File: src/rtl/decoder_select_arbiter.sv
// Round-robin owner selection for a shared 2-4 decoder, with a hold limit per ownership
// and a mandatory one-cycle all-off gap between successive owners.
module decoder_select_arbiter #(
    parameter int MAX_HOLD_CYCLES = 16,
    parameter int COUNT_WIDTH     = 8
) (
    input  logic       Clock_In,
    input  logic       Reset_In,
    input  logic [3:0] Request_In,
    output logic       Grant_Valid_Out,
    output logic [1:0] Grant_Encoded_Out,
    output logic [3:0] Grant_Onehot_Out,
    output logic       Timeout_Out
);

    typedef enum logic [1:0] {IDLE, GRANT, GAP} state_t;

    localparam logic [COUNT_WIDTH-1:0] HOLD_LIMIT = COUNT_WIDTH'(MAX_HOLD_CYCLES);

    state_t                 state_reg, state_next;
    logic [1:0]             ptr_reg, ptr_next;
    logic [1:0]             owner_reg, owner_next;
    logic [COUNT_WIDTH-1:0] count_reg, count_next;

    logic                   valid_reg, valid_next;
    logic [1:0]             enc_reg, enc_next;
    logic [3:0]             onehot_reg, onehot_next;
    logic                   timeout_reg, timeout_next;

    logic                   win_found;
    logic [1:0]             win_idx;
    logic [1:0]             cand;
    logic                   limit_hit;

    // Search upward from the pointer, wrapping 3->0; first active request wins.
    always_comb begin
        win_found = 1'b0;
        win_idx   = ptr_reg;
        cand      = ptr_reg;
        for (int k = 0; k < 4; k++) begin
            cand = ptr_reg + 2'(k);
            if (!win_found && Request_In[cand]) begin
                win_found = 1'b1;
                win_idx   = cand;
            end
        end
    end

    assign limit_hit = (MAX_HOLD_CYCLES != 0) && (count_reg == HOLD_LIMIT);

    always_ff @(posedge Clock_In or posedge Reset_In) begin
        if (Reset_In) begin
            state_reg   <= IDLE;
            ptr_reg     <= 2'd0;
            owner_reg   <= 2'd0;
            count_reg   <= '0;
            valid_reg   <= 1'b0;
            enc_reg     <= 2'd0;
            onehot_reg  <= 4'd0;
            timeout_reg <= 1'b0;
        end else begin
            state_reg   <= state_next;
            ptr_reg     <= ptr_next;
            owner_reg   <= owner_next;
            count_reg   <= count_next;
            valid_reg   <= valid_next;
            enc_reg     <= enc_next;
            onehot_reg  <= onehot_next;
            timeout_reg <= timeout_next;
        end
    end

    always_comb begin
        state_next = state_reg;
        ptr_next   = ptr_reg;
        owner_next = owner_reg;
        count_next = count_reg;
        case (state_reg)
            IDLE, GAP: begin
                if (win_found) begin
                    state_next = GRANT;
                    owner_next = win_idx;
                    count_next = COUNT_WIDTH'(1);
                end else begin
                    state_next = IDLE;
                end
            end
            GRANT: begin
                // A release on the limit cycle counts as a normal release.
                if (!Request_In[owner_reg] || limit_hit) begin
                    state_next = GAP;
                    ptr_next   = owner_reg + 2'd1;
                end else if (count_reg != '1) begin
                    count_next = count_reg + COUNT_WIDTH'(1);
                end
            end
            default: state_next = IDLE;
        endcase
    end

    // Output values for the next cycle, registered alongside the state.
    always_comb begin
        valid_next   = (state_next == GRANT);
        enc_next     = owner_next;
        timeout_next = (state_reg == GRANT) && Request_In[owner_reg] && limit_hit;
    end

    for (genvar gi = 0; gi < 4; gi++) begin : g_onehot
        assign onehot_next[gi] = valid_next && (owner_next == 2'(gi));
    end

    assign Grant_Valid_Out   = valid_reg;
    assign Grant_Encoded_Out = enc_reg;
    assign Grant_Onehot_Out  = onehot_reg;
    assign Timeout_Out       = timeout_reg;

endmodule

File: config.mk
export PLATFORM = ihp-sg13g2
export DESIGN_NAME = decoder_select_arbiter
export DESIGN_NICKNAME = d
export VERILOG_FILES = /design/src/rtl/decoder_select_arbiter.sv
export SDC_FILE = /design/constraint.sdc
export NUM_CORES = 1
export LEC_CHECK = 0
export BUFFER_PORTS_ARGS = -buffer_cell sg13g2_buf_4
export CAP_MARGIN = 20
export CORE_AREA = 18 18 81 84
export CTS_CLUSTER_SIZE = 7
export DETAILED_ROUTE_END_ITERATION = 12
export DIE_AREA = 0 0 99 102
export PLACE_DENSITY = 0.69
export SLEW_MARGIN = 20
export SYNTH_ARGS = -nofsm -noshare
export SYNTH_HDL_FRONTEND = slang
export SYNTH_SLANG_ARGS = --single-unit
export TNS_END_PERCENT = 50
File: constraint.sdc
create_clock -name Clock_In -period 1.3 [get_ports Clock_In]
set_clock_uncertainty 0.05 [all_clocks]
set_input_delay 0.195 -clock Clock_In [delete_from_list [all_inputs] [get_ports Clock_In]]
set_output_delay 0.195 -clock Clock_In [all_outputs]
set_load 0.02 [all_outputs]
==> qor.csv, run 1 <==
stage,metric,value,unit
worst_setup_path,crit_type,register to register,
worst_setup_path,startpoint_type,register,
logic_synthesis,synth_xor_xnor_area_share,0.00794,
floorplanning,row_count,17,
placement,hpwl,2500,microns
detailed_routing,firstDrtPassIters,4,
clock_tree,cts_tree,done,
timing,worstMarginPinSlew,0.253,ns
timing,setup_viol,0,
detailed_routing,routedWlPerCell,24.4,microns
global_route,grt_pass1_vias,889,
pwr,power.leakage,129,nW
logic_synthesis,syn_area,1830,sq um
pwr,p_int,1.50,mW
worst_setup_path,cp_max_fo,7,
timing,setup_tns,0,ns
global_route,overflow,0,
worst_setup_path,crit_path_end_kind,register,
timing,relSlewSlack,0.899,
timing,drv_slew,0,
timing,period_share,0.923,
global_route,grt_max_degree,9,
pwr,p_comb_frac,0.343,
final_layout,layout_common_cells,"dfrbpq_1 (19), buf_4 (13), a21oi_1 (12)",
floorplanning,nWellTaps,0,
detailed_routing,postRouteAntennaNets,0,
floorplanning,fp.dieW,99,microns
pwr,p_seq_frac,0.558,
flow_run,cap_violations,0,
global_route,grt_pass1_wl,5390,microns
placement,gp_congestion,0.450,
hold_path,hold_class,input pin to async pin,
timing,drv_fanout,0,
global_route,track_usage,0.0493,
detailed_routing,dr_wl_metal3,1360,microns
placement,portBuffers,13,
timing,fmax,833,MHz
detailed_routing,vias_per_cell,6.59,
clock_tree,root_buffer,buf_2,
logic_synthesis,avgSynthCellArea,16.8,sq um
pwr,switching_power,0.645,mW
floorplanning,die_h,102,microns
clock_tree,clock_sinks,19,
clock_tree,cts_setup_buffers,0,
logic_synthesis,ys_seq_area_frac,0.509,
detailed_routing,drt-metal2-wl,1780,microns
detailed_routing,metal4_length,98,microns
final_layout,nNetsFinal,140,
detailed_routing,vias,876,
final_layout,diodes,0,
pwr,p_clk_frac,0.098,
timing,hold_violations,0,
floorplanning,num_io_pins,14,
pwr,powerDensity,1020,nW/um^2
clock_tree,cts_buffer_depth,2,
timing,rsz0062_at_grt,false,
logic_synthesis,synth-seq-cells,19,
logic_synthesis,yosys_most_used_dff,dfrbpq_1,
floorplanning,core,4010,sq um
logic_synthesis,ys_top_cells_by_area,"dfrbpq_1 (51%), a21oi_1 (6.0%), mux2_2 (4.4%), nor3_1 (3.5%), and4_1 (3.2%)",
worst_setup_path,crit_chain,mux2_2 -> nand3_1 -> a22oi_1 -> nor2_2 -> inv_4 -> and3_1,
clock_tree,numCtsBuffers,5,
timing,setup_slack,0.0998,ns
detailed_routing,drc,0,
timing,layout_min_cycle_time,1.20,ns
logic_synthesis,synthCells,109,
pwr,switching_share,0.301,
final_layout,largest_register_ffs,8,
logic_synthesis,synthSimpleGateAreaFrac,0.256,
floorplanning,initial_core_util,0.456,
worst_setup_path,cp_slowest_stage_delay,0.24,ns
logic_synthesis,synth_comb_area_leader,simple AND/OR/NAND/NOR gates,
clock_tree,clk_pin_slew,0.06,ns
final_layout,synthToLayoutAreaGrowth,15.2,%
final_layout,drive_gt1_frac,0.203,
pwr,peakVddDrop,4430,uV
logic_synthesis,yosysUniqueCellTypes,26,
logic_synthesis,synth.top_cell.area_share,0.509,
floorplanning,die_area,10100,sq um
worst_setup_path,slowest_stage,dfrbpq_1,
clock_tree,insertion_delay,0.20,ns
logic_synthesis,muxShareOfSynthArea,0.0635,
final_layout,layout_commonest_cell,dfrbpq_1,
clock_tree,ctsHoldBuffers,0,
logic_synthesis,syn_nets,115,
logic_synthesis,ys_warn_count,1,
status,status,"finished, final reports clean",
clock_tree,htree_levels,2,
worst_setup_path,crit_arrival,1.23,ns
logic_synthesis,yosys.area.top_type,dfrbpq_1,
detailed_routing,dr.first_iter.drc_count,81,
global_route,antenna_found_initial,0,
clock_tree,cts_resized,0,
detailed_routing,routed_wl,3250,microns
timing,fin_hold_ws,0.292,ns
logic_synthesis,synth_compound_area_frac,0.128,
worst_setup_path,required,1.33,ns
placement,dp_slack,0.124,ns
[metrics by stage]
stage | util | cells | power (mW) | instance area, sq um
global route | 0.525 | 133 | 2.28 | 2110
CTS | 0.525 | 133 | 2.15 | 2110
detailed placement | 0.513 | 127 | 1.95 | 2060
finish | 0.525 | 133 | 2.14 | 2110
floorplan | - | 109 | 1.68 | 1830
global placement | 0.513 | 127 | 1.93 | 2060
[area by class of cell]
cell class	count	area [sq um]
Timing Repair Buffer	18	227
Fill cell	225	1900
Sequential cell	19	931
Inverter	11	65.3
Clock buffer	5	45.4
Multi-Input combinational cell	79	833
Clock inverter	1	5.44
[power groups by stage]
stage | Combinational, mW | Clock, mW | Sequential (mW)
6_report | 0.735 | 0.211 | 1.20
5_1_grt | 0.823 | 0.238 | 1.22
2_1_floorplan | 0.450 | 0 | 1.23
3_3_place_gp | 0.728 | 0 | 1.20
4_1_cts | 0.742 | 0.213 | 1.20
3_5_place_dp | 0.740 | 0 | 1.21
[cells in the mapped netlist, drive strengths merged (3+ instances only)]
cell,count
dfrbpq,19
a21oi,12
inv,11
nor2,7
nor3,7
mux2,6
o21ai,6
nand2,5
nor2b,5
a22oi,4
and4,4
nand2b,4
nand3,4
and2,3
nor4,3
or2,3
[layer usage]
metal | global-route usage | vias up | part of all wire
Metal1 | - | 448 | -
Metal2 | 0.127 | 408 | 0.55
Metal3 | 0.0725 | 20 | 0.42
Metal4 | 0.00376 | 0 | 0.030
Metal5 | 0 | - | 0
[worst paths after layout]
path | startpoint | endpoint | slack (ns) | depth (start not counted)
worst max-delay path | Grant_Encoded_Out[1] | Grant_Onehot_Out[3] | 0.1 | 6
worst min-delay path | Reset_In | Grant_Encoded_Out[1] | 0.29 | 2
worst max register to register | Grant_Encoded_Out[1] | Grant_Onehot_Out[3] | 0.1 | 6
worst min register to register | count_reg[7] | count_reg[7] | 0.30 | 2
max in group asynchronous | Reset_In | count_reg[2] | 0.66 | 3
min in group Clock_In | count_reg[7] | count_reg[7] | 0.30 | 2
[critical path, delay by kind of cell, from the launching register on]
kind                   cells  cell delay, ns
buffers and inverters      1            0.06
AO/OA/AOI/OAI              1            0.20
flip-flops                 1            0.24
multiplexers               1            0.17
AND/OR/NAND/NOR            3            0.35
[cell families after synthesis]
family	count (synthesis)
compound gates	24
xor+xnor	1
buf+inv	11
flops	19
mux	6
simple gates	48
(Power assumes the default switching activity.)
==> run 2, diff against run 1 <==
- PLACE_DENSITY: 0.69 -> 0.72
- clock period: 1.3 -> 1.05 ns (I/O delays scaled with it)
==> qor.csv, run 2 (synthesis gave the netlist of run 1 again) <==
stage,metric,value,unit,change
clock_tree,insertion_delay,0.20,ns,about the same
timing,setup_viol,3,,+3
worst_setup_path,required,1.07,ns,-0.26 ns
pwr,power,3.04,mW,+42%
floorplanning,core,4010,sq um,unchanged
placement,place_inst,149,,+17%
floorplanning,nWellTaps,0,,unchanged
timing,period_share,1.03,,+0.108
detailed_routing,dr.first_iter.drc_count,106,,+31%
timing,worstMarginPinSlew,0.180,ns,-0.0735 ns
floorplanning,num_io_pins,14,,unchanged
final_layout,diodes,0,,unchanged
placement,hpwl,2750,microns,+9.7%
detailed_routing,routedWlPerCell,22.8,microns,-6.6%
worst_setup_path,crit_path_end_kind,register,,
worst_setup_path,crit_type,register to register,,
pwr,power.leakage,112,nW,-13%
final_layout,final_area,2460,sq um,+17%
clock_tree,htree_levels,2,,unchanged
clock_tree,numCtsBuffers,5,,unchanged
floorplanning,initial_core_util,0.456,,unchanged
timing,drv_fanout,0,,unchanged
detailed_routing,vias_per_cell,6.25,,-5.1%
placement,portBuffers,13,,unchanged
flow_run,cap_violations,0,,unchanged
global_route,track_usage,0.0533,,+0.00396
final_layout,layout_commonest_cell,buf_1,,
clock_tree,cts_buffer_depth,2,,unchanged
final_layout,drive_gt1_frac,0.293,,+0.0904
clock_tree,clock_sinks,19,,unchanged
worst_setup_path,crit_arrival,1.11,ns,-0.12 ns
clock_tree,root_buffer,buf_2,,
global_route,grt_pass1_wl,5810,microns,+7.9%
placement,gp_congestion,0.450,,unchanged
status,violations,setup timing,,
timing,rsz0062_at_grt,true,,
timing,setup_tns,-0.0788,ns,-0.0788 ns
timing,setup_slack,-0.0332,ns,-0.133 ns
placement,place_area,2230,sq um,+8.3%
clock_tree,cts_tree,done,,
final_layout,layout_common_cells,"buf_1 (32), dfrbpq_1 (13), buf_4 (13)",,
timing,drv_slew,0,,unchanged
final_layout,seq_area,942,sq um,+1.2%
hold_path,hold_class,input pin to async pin,,
timing,relSlewSlack,0.928,,+0.0293
floorplanning,die_area,10100,sq um,unchanged
pwr,peakVddDrop,7980,uV,+80%
final_layout,synthToLayoutAreaGrowth,34.3,%,
final_layout,finalNonFillerCells,167,,+26%
global_route,grt_max_degree,9,,unchanged
final_layout,nNetsFinal,172,,+23%
timing,layout_min_cycle_time,1.08,ns,-0.117 ns
detailed_routing,drc,0,,unchanged
global_route,antenna_found_initial,0,,unchanged
final_layout,multi_input_area,882,sq um,+5.9%
detailed_routing,firstDrtPassIters,5,,+1
detailed_routing,routed_wl,3810,microns,+17%
clock_tree,clk_pin_slew,0.07,ns,about the same
floorplanning,row_count,17,,unchanged
detailed_routing,postRouteAntennaNets,0,,unchanged
floorplanning,fp.dieW,99,microns,unchanged
final_layout,fin_util,0.613,,+0.0873
global_route,grt_pass1_vias,978,,+10%
global_route,overflow,0,,unchanged
final_layout,largest_register_ffs,8,,unchanged
worst_setup_path,cp_max_fo,5,,-2
final_layout,fillers,208,,-7.6%
timing,hold_violations,0,,unchanged
worst_setup_path,startpoint_type,register,,
pwr,powerDensity,1240,nW/um^2,+22%
detailed_routing,vias,1044,,+19%
status,status,"finished, violations left",,
timing,fmax,923,MHz,+11%
floorplanning,die_h,102,microns,unchanged
## run 2: worst max-delay path, stage by stage (launching register included)
cell,delay (ns)
dfrbpq_2,0.20
mux2_2,0.15
nand3_1,0.11
a22oi_1,0.14
buf_2,0.14
nand3_1,0.09
a21oi_1,0.08
## run 2: worst paths after layout
check                      slack (ns)  depth (start not counted)                  from           end
hold / removal                   0.24                          2              Reset_In  count_reg[2]
setup reg to reg                -0.03                          6  Grant_Encoded_Out[1]  count_reg[7]
setup / recovery                -0.03                          6  Grant_Encoded_Out[1]  count_reg[7]
max in group asynchronous        0.50                          3              Reset_In   Timeout_Out
hold reg to reg                  0.29                          1            ptr_reg[1]    ptr_reg[1]
min in group Clock_In            0.29                          1            ptr_reg[1]    ptr_reg[1]
## run 2: repair_timing
action                                 in CTS  in global routing
setup endpoints to repair                  10                 15
resized for setup                           6                 13
pin swaps                                   7                 12
hold buffers                                0                  0
setup buffers                               5                  5
endpoints found under the hold margin       0                  0
## run 2: cell type report
class,instances,area share
clock buffers,7,0.0244
clock inverters,1,0.00222
inverters,11,0.0281
multi-input cells,79,0.359
flip-flops and latches,19,0.383
repair buffers,50,0.203
## run 2: per-stage QoR
stage | hold slack [ns] | setup WS [ns]
after global placement | 0.273 | -0.0126
after global routing | 0.246 | -0.134
final | 0.243 | -0.0332
after floorplan | 0.250 | -0.0423
after detailed placement | 0.280 | -0.0643
after CTS | 0.259 | -0.0172
## run 2: layer usage
metal	GRT usage	up-vias	wire length [microns]
Metal1	-	515	-
Metal2	0.150	483	2180
Metal3	0.0699	46	1460
Metal4	0.00188	0	174
Metal5	0	-	0
## run 2: power by group
group / total (mW) / switching [mW] / internal, mW
clock network: 0.285 / 0.167 / 0.119
logic: 1.30 / 0.652 / 0.650
registers: 1.45 / 0.114 / 1.34
total: 3.04 / 0.932 / 2.11
==> run 3, diff against run 2 <==
- MAX_ROUTING_LAYER: not set -> Metal4
==> qor.csv, run 3 (synthesis gave the netlist of run 1 again) <==
stage,metric,value,unit,change
global_route,grt_pass1_vias,984,,+0.61%
global_route,grt_max_degree,9,,unchanged
clock_tree,cts_tree,done,,
pwr,power.leakage,113,nW,+0.43%
global_route,track_usage,0.0736,,+0.0203
detailed_routing,routed_wl,3790,microns,-0.60%
floorplanning,initial_core_util,0.456,,unchanged
placement,portBuffers,13,,unchanged
timing,drv_fanout,0,,unchanged
detailed_routing,vias,1020,,-2.3%
detailed_routing,vias_per_cell,6.11,,-2.3%
pwr,switching_power,0.923,mW,-1.0%
timing,fmax,931,MHz,+0.89%
pwr,peakVddDrop,12200,uV,+53%
global_route,overflow,0,,unchanged
placement,hpwl,2750,microns,unchanged
pwr,switching_share,0.305,,-0.00136
final_layout,layout_common_cells,"buf_1 (32), dfrbpq_1 (15), buf_4 (13)",,
timing,layout_min_cycle_time,1.07,ns,-0.00955 ns
floorplanning,core,4010,sq um,unchanged
floorplanning,fp.dieW,99,microns,unchanged
clock_tree,ctsHoldBuffers,0,,unchanged
global_route,grt_pass1_wl,5820,microns,+0.12%
floorplanning,nWellTaps,0,,unchanged
detailed_routing,drc,0,,unchanged
floorplanning,die_area,10100,sq um,unchanged
worst_setup_path,cp_max_fo,5,,unchanged
pwr,p_clk_frac,0.094,,about the same
clock_tree,clock_sinks,19,,unchanged
timing,rsz0062_at_grt,true,,
floorplanning,die_h,102,microns,unchanged
pwr,p_int,2.10,mW,-0.36%
clock_tree,htree_levels,2,,unchanged
detailed_routing,routedWlPerCell,22.7,microns,-0.60%
clock_tree,clk_pin_slew,0.06,ns,about the same
final_layout,drive_gt1_frac,0.269,,-0.0240
hold_path,hold_class,input pin to async pin,,
final_layout,synthToLayoutAreaGrowth,33.4,%,
worst_setup_path,crit_path_end_kind,register,,
final_layout,nNetsFinal,172,,unchanged
timing,setup_viol,5,,+2
timing,setup_slack,-0.0236,ns,+0.00955 ns
pwr,powerDensity,1240,nW/um^2,+0.11%
worst_setup_path,crit_type,register to register,,
clock_tree,root_buffer,buf_2,,
final_layout,fillers,211,,+1.4%
pwr,p_comb_frac,0.429,,about the same
clock_tree,numCtsBuffers,5,,unchanged
detailed_routing,postRouteAntennaNets,0,,unchanged
status,status,"finished, violations left",,
timing,hold_violations,0,,unchanged
final_layout,largest_register_ffs,8,,unchanged
floorplanning,row_count,17,,unchanged
timing,drv_slew,0,,unchanged
final_layout,diodes,0,,unchanged
status,violations,setup timing,,
worst_setup_path,required,1.07,ns,about the same
flow_run,cap_violations,0,,unchanged
placement,dp_slack,-0.0643,ns,unchanged
timing,period_share,1.02,,-0.00909
worst_setup_path,regToRegSetupSlack,-0.02,ns,about the same
clock_tree,insertion_delay,0.19,ns,about the same
final_layout,layout_commonest_cell,buf_1,,
detailed_routing,firstDrtPassIters,4,,-1
global_route,antenna_found_initial,0,,unchanged
timing,relSlewSlack,0.925,,-0.00285
placement,gp_congestion,0.553,,+23%
detailed_routing,dr.first_iter.drc_count,120,,+13%
clock_tree,cts_buffer_depth,2,,unchanged
pwr,power,3.02,mW,-0.55%
worst_setup_path,crit_arrival,1.09,ns,-0.02 ns
timing,worstMarginPinSlew,0.187,ns,+0.00715 ns
worst_setup_path,startpoint_type,register,,
floorplanning,num_io_pins,14,,unchanged
pwr,p_seq_frac,0.477,,about the same
==> run 3: final cells by class <==
type	instances	area, sq um	area share
clock inverter	1	5.44	0.00223
timing repair buffer	50	499	0.204
inverter	11	67.1	0.0275
sequential	19	938	0.384
multi-input combinational	79	871	0.357
clock buffer	7	59.9	0.0245
==> run 3: metrics by stage <==
step | std cells | hold slack [ns] | area [sq um] | utilization | TNS (ns)
2_1_floorplan | 109 | 0.250 | 1830 | - | -0.0890
3_3_place_gp | 149 | 0.273 | 2230 | 0.555 | -0.0194
3_5_place_dp | 149 | 0.280 | 2230 | 0.555 | -0.153
4_1_cts | 162 | 0.259 | 2350 | 0.586 | -0.0258
5_1_grt | 167 | 0.246 | 2440 | 0.609 | -0.986
6_report | 167 | 0.258 | 2440 | 0.609 | -0.0566
==> run 3: what timing repair did <==
item / CTS / global route
resized for setup: 6 / 9
setup buffers: 5 / 5
pin swaps: 7 / 11
endpoints found under the setup margin: 10 / 15
==> run 3: path summary, 6_finish.rpt <==
path,from,endpoint,cells past startpoint
hold / removal,Reset_In,count_reg[2],2
setup reg to reg,Grant_Encoded_Out[1],count_reg[7],6
hold reg to reg,ptr_reg[1],ptr_reg[1],1
setup / recovery,Grant_Encoded_Out[1],count_reg[7],6
max in group asynchronous,Reset_In,state_reg[1],3
min in group Clock_In,ptr_reg[1],ptr_reg[1],1
==> run 3: power groups by stage <==
stage,Sequential [mW],Combinational (mW),Clock (mW)
2_1_floorplan,1.53,0.558,0
3_3_place_gp,1.44,1.08,0
3_5_place_dp,1.45,1.11,0
4_1_cts,1.43,1.21,0.294
5_1_grt,1.46,1.42,0.326
6_report,1.44,1.30,0.284
==> run 3: layer usage <==
layer   track usage  share of wire  up-vias  wire length (microns)
Metal1            -              -      515                      -
Metal2        0.150           0.56      462                   2130
Metal3       0.0702           0.38       43                   1420
Metal4      0.00188          0.062        0                    236
Metal5            -              0        -                      0
==> run 3: worst max-delay path, stage by stage (launching register included) <==
cell,delay (ns)
dfrbpq_2,0.20
mux2_2,0.15
nand3_1,0.10
a22oi_1,0.14
buf_2,0.14
nand3_1,0.09
a21oi_1,0.08
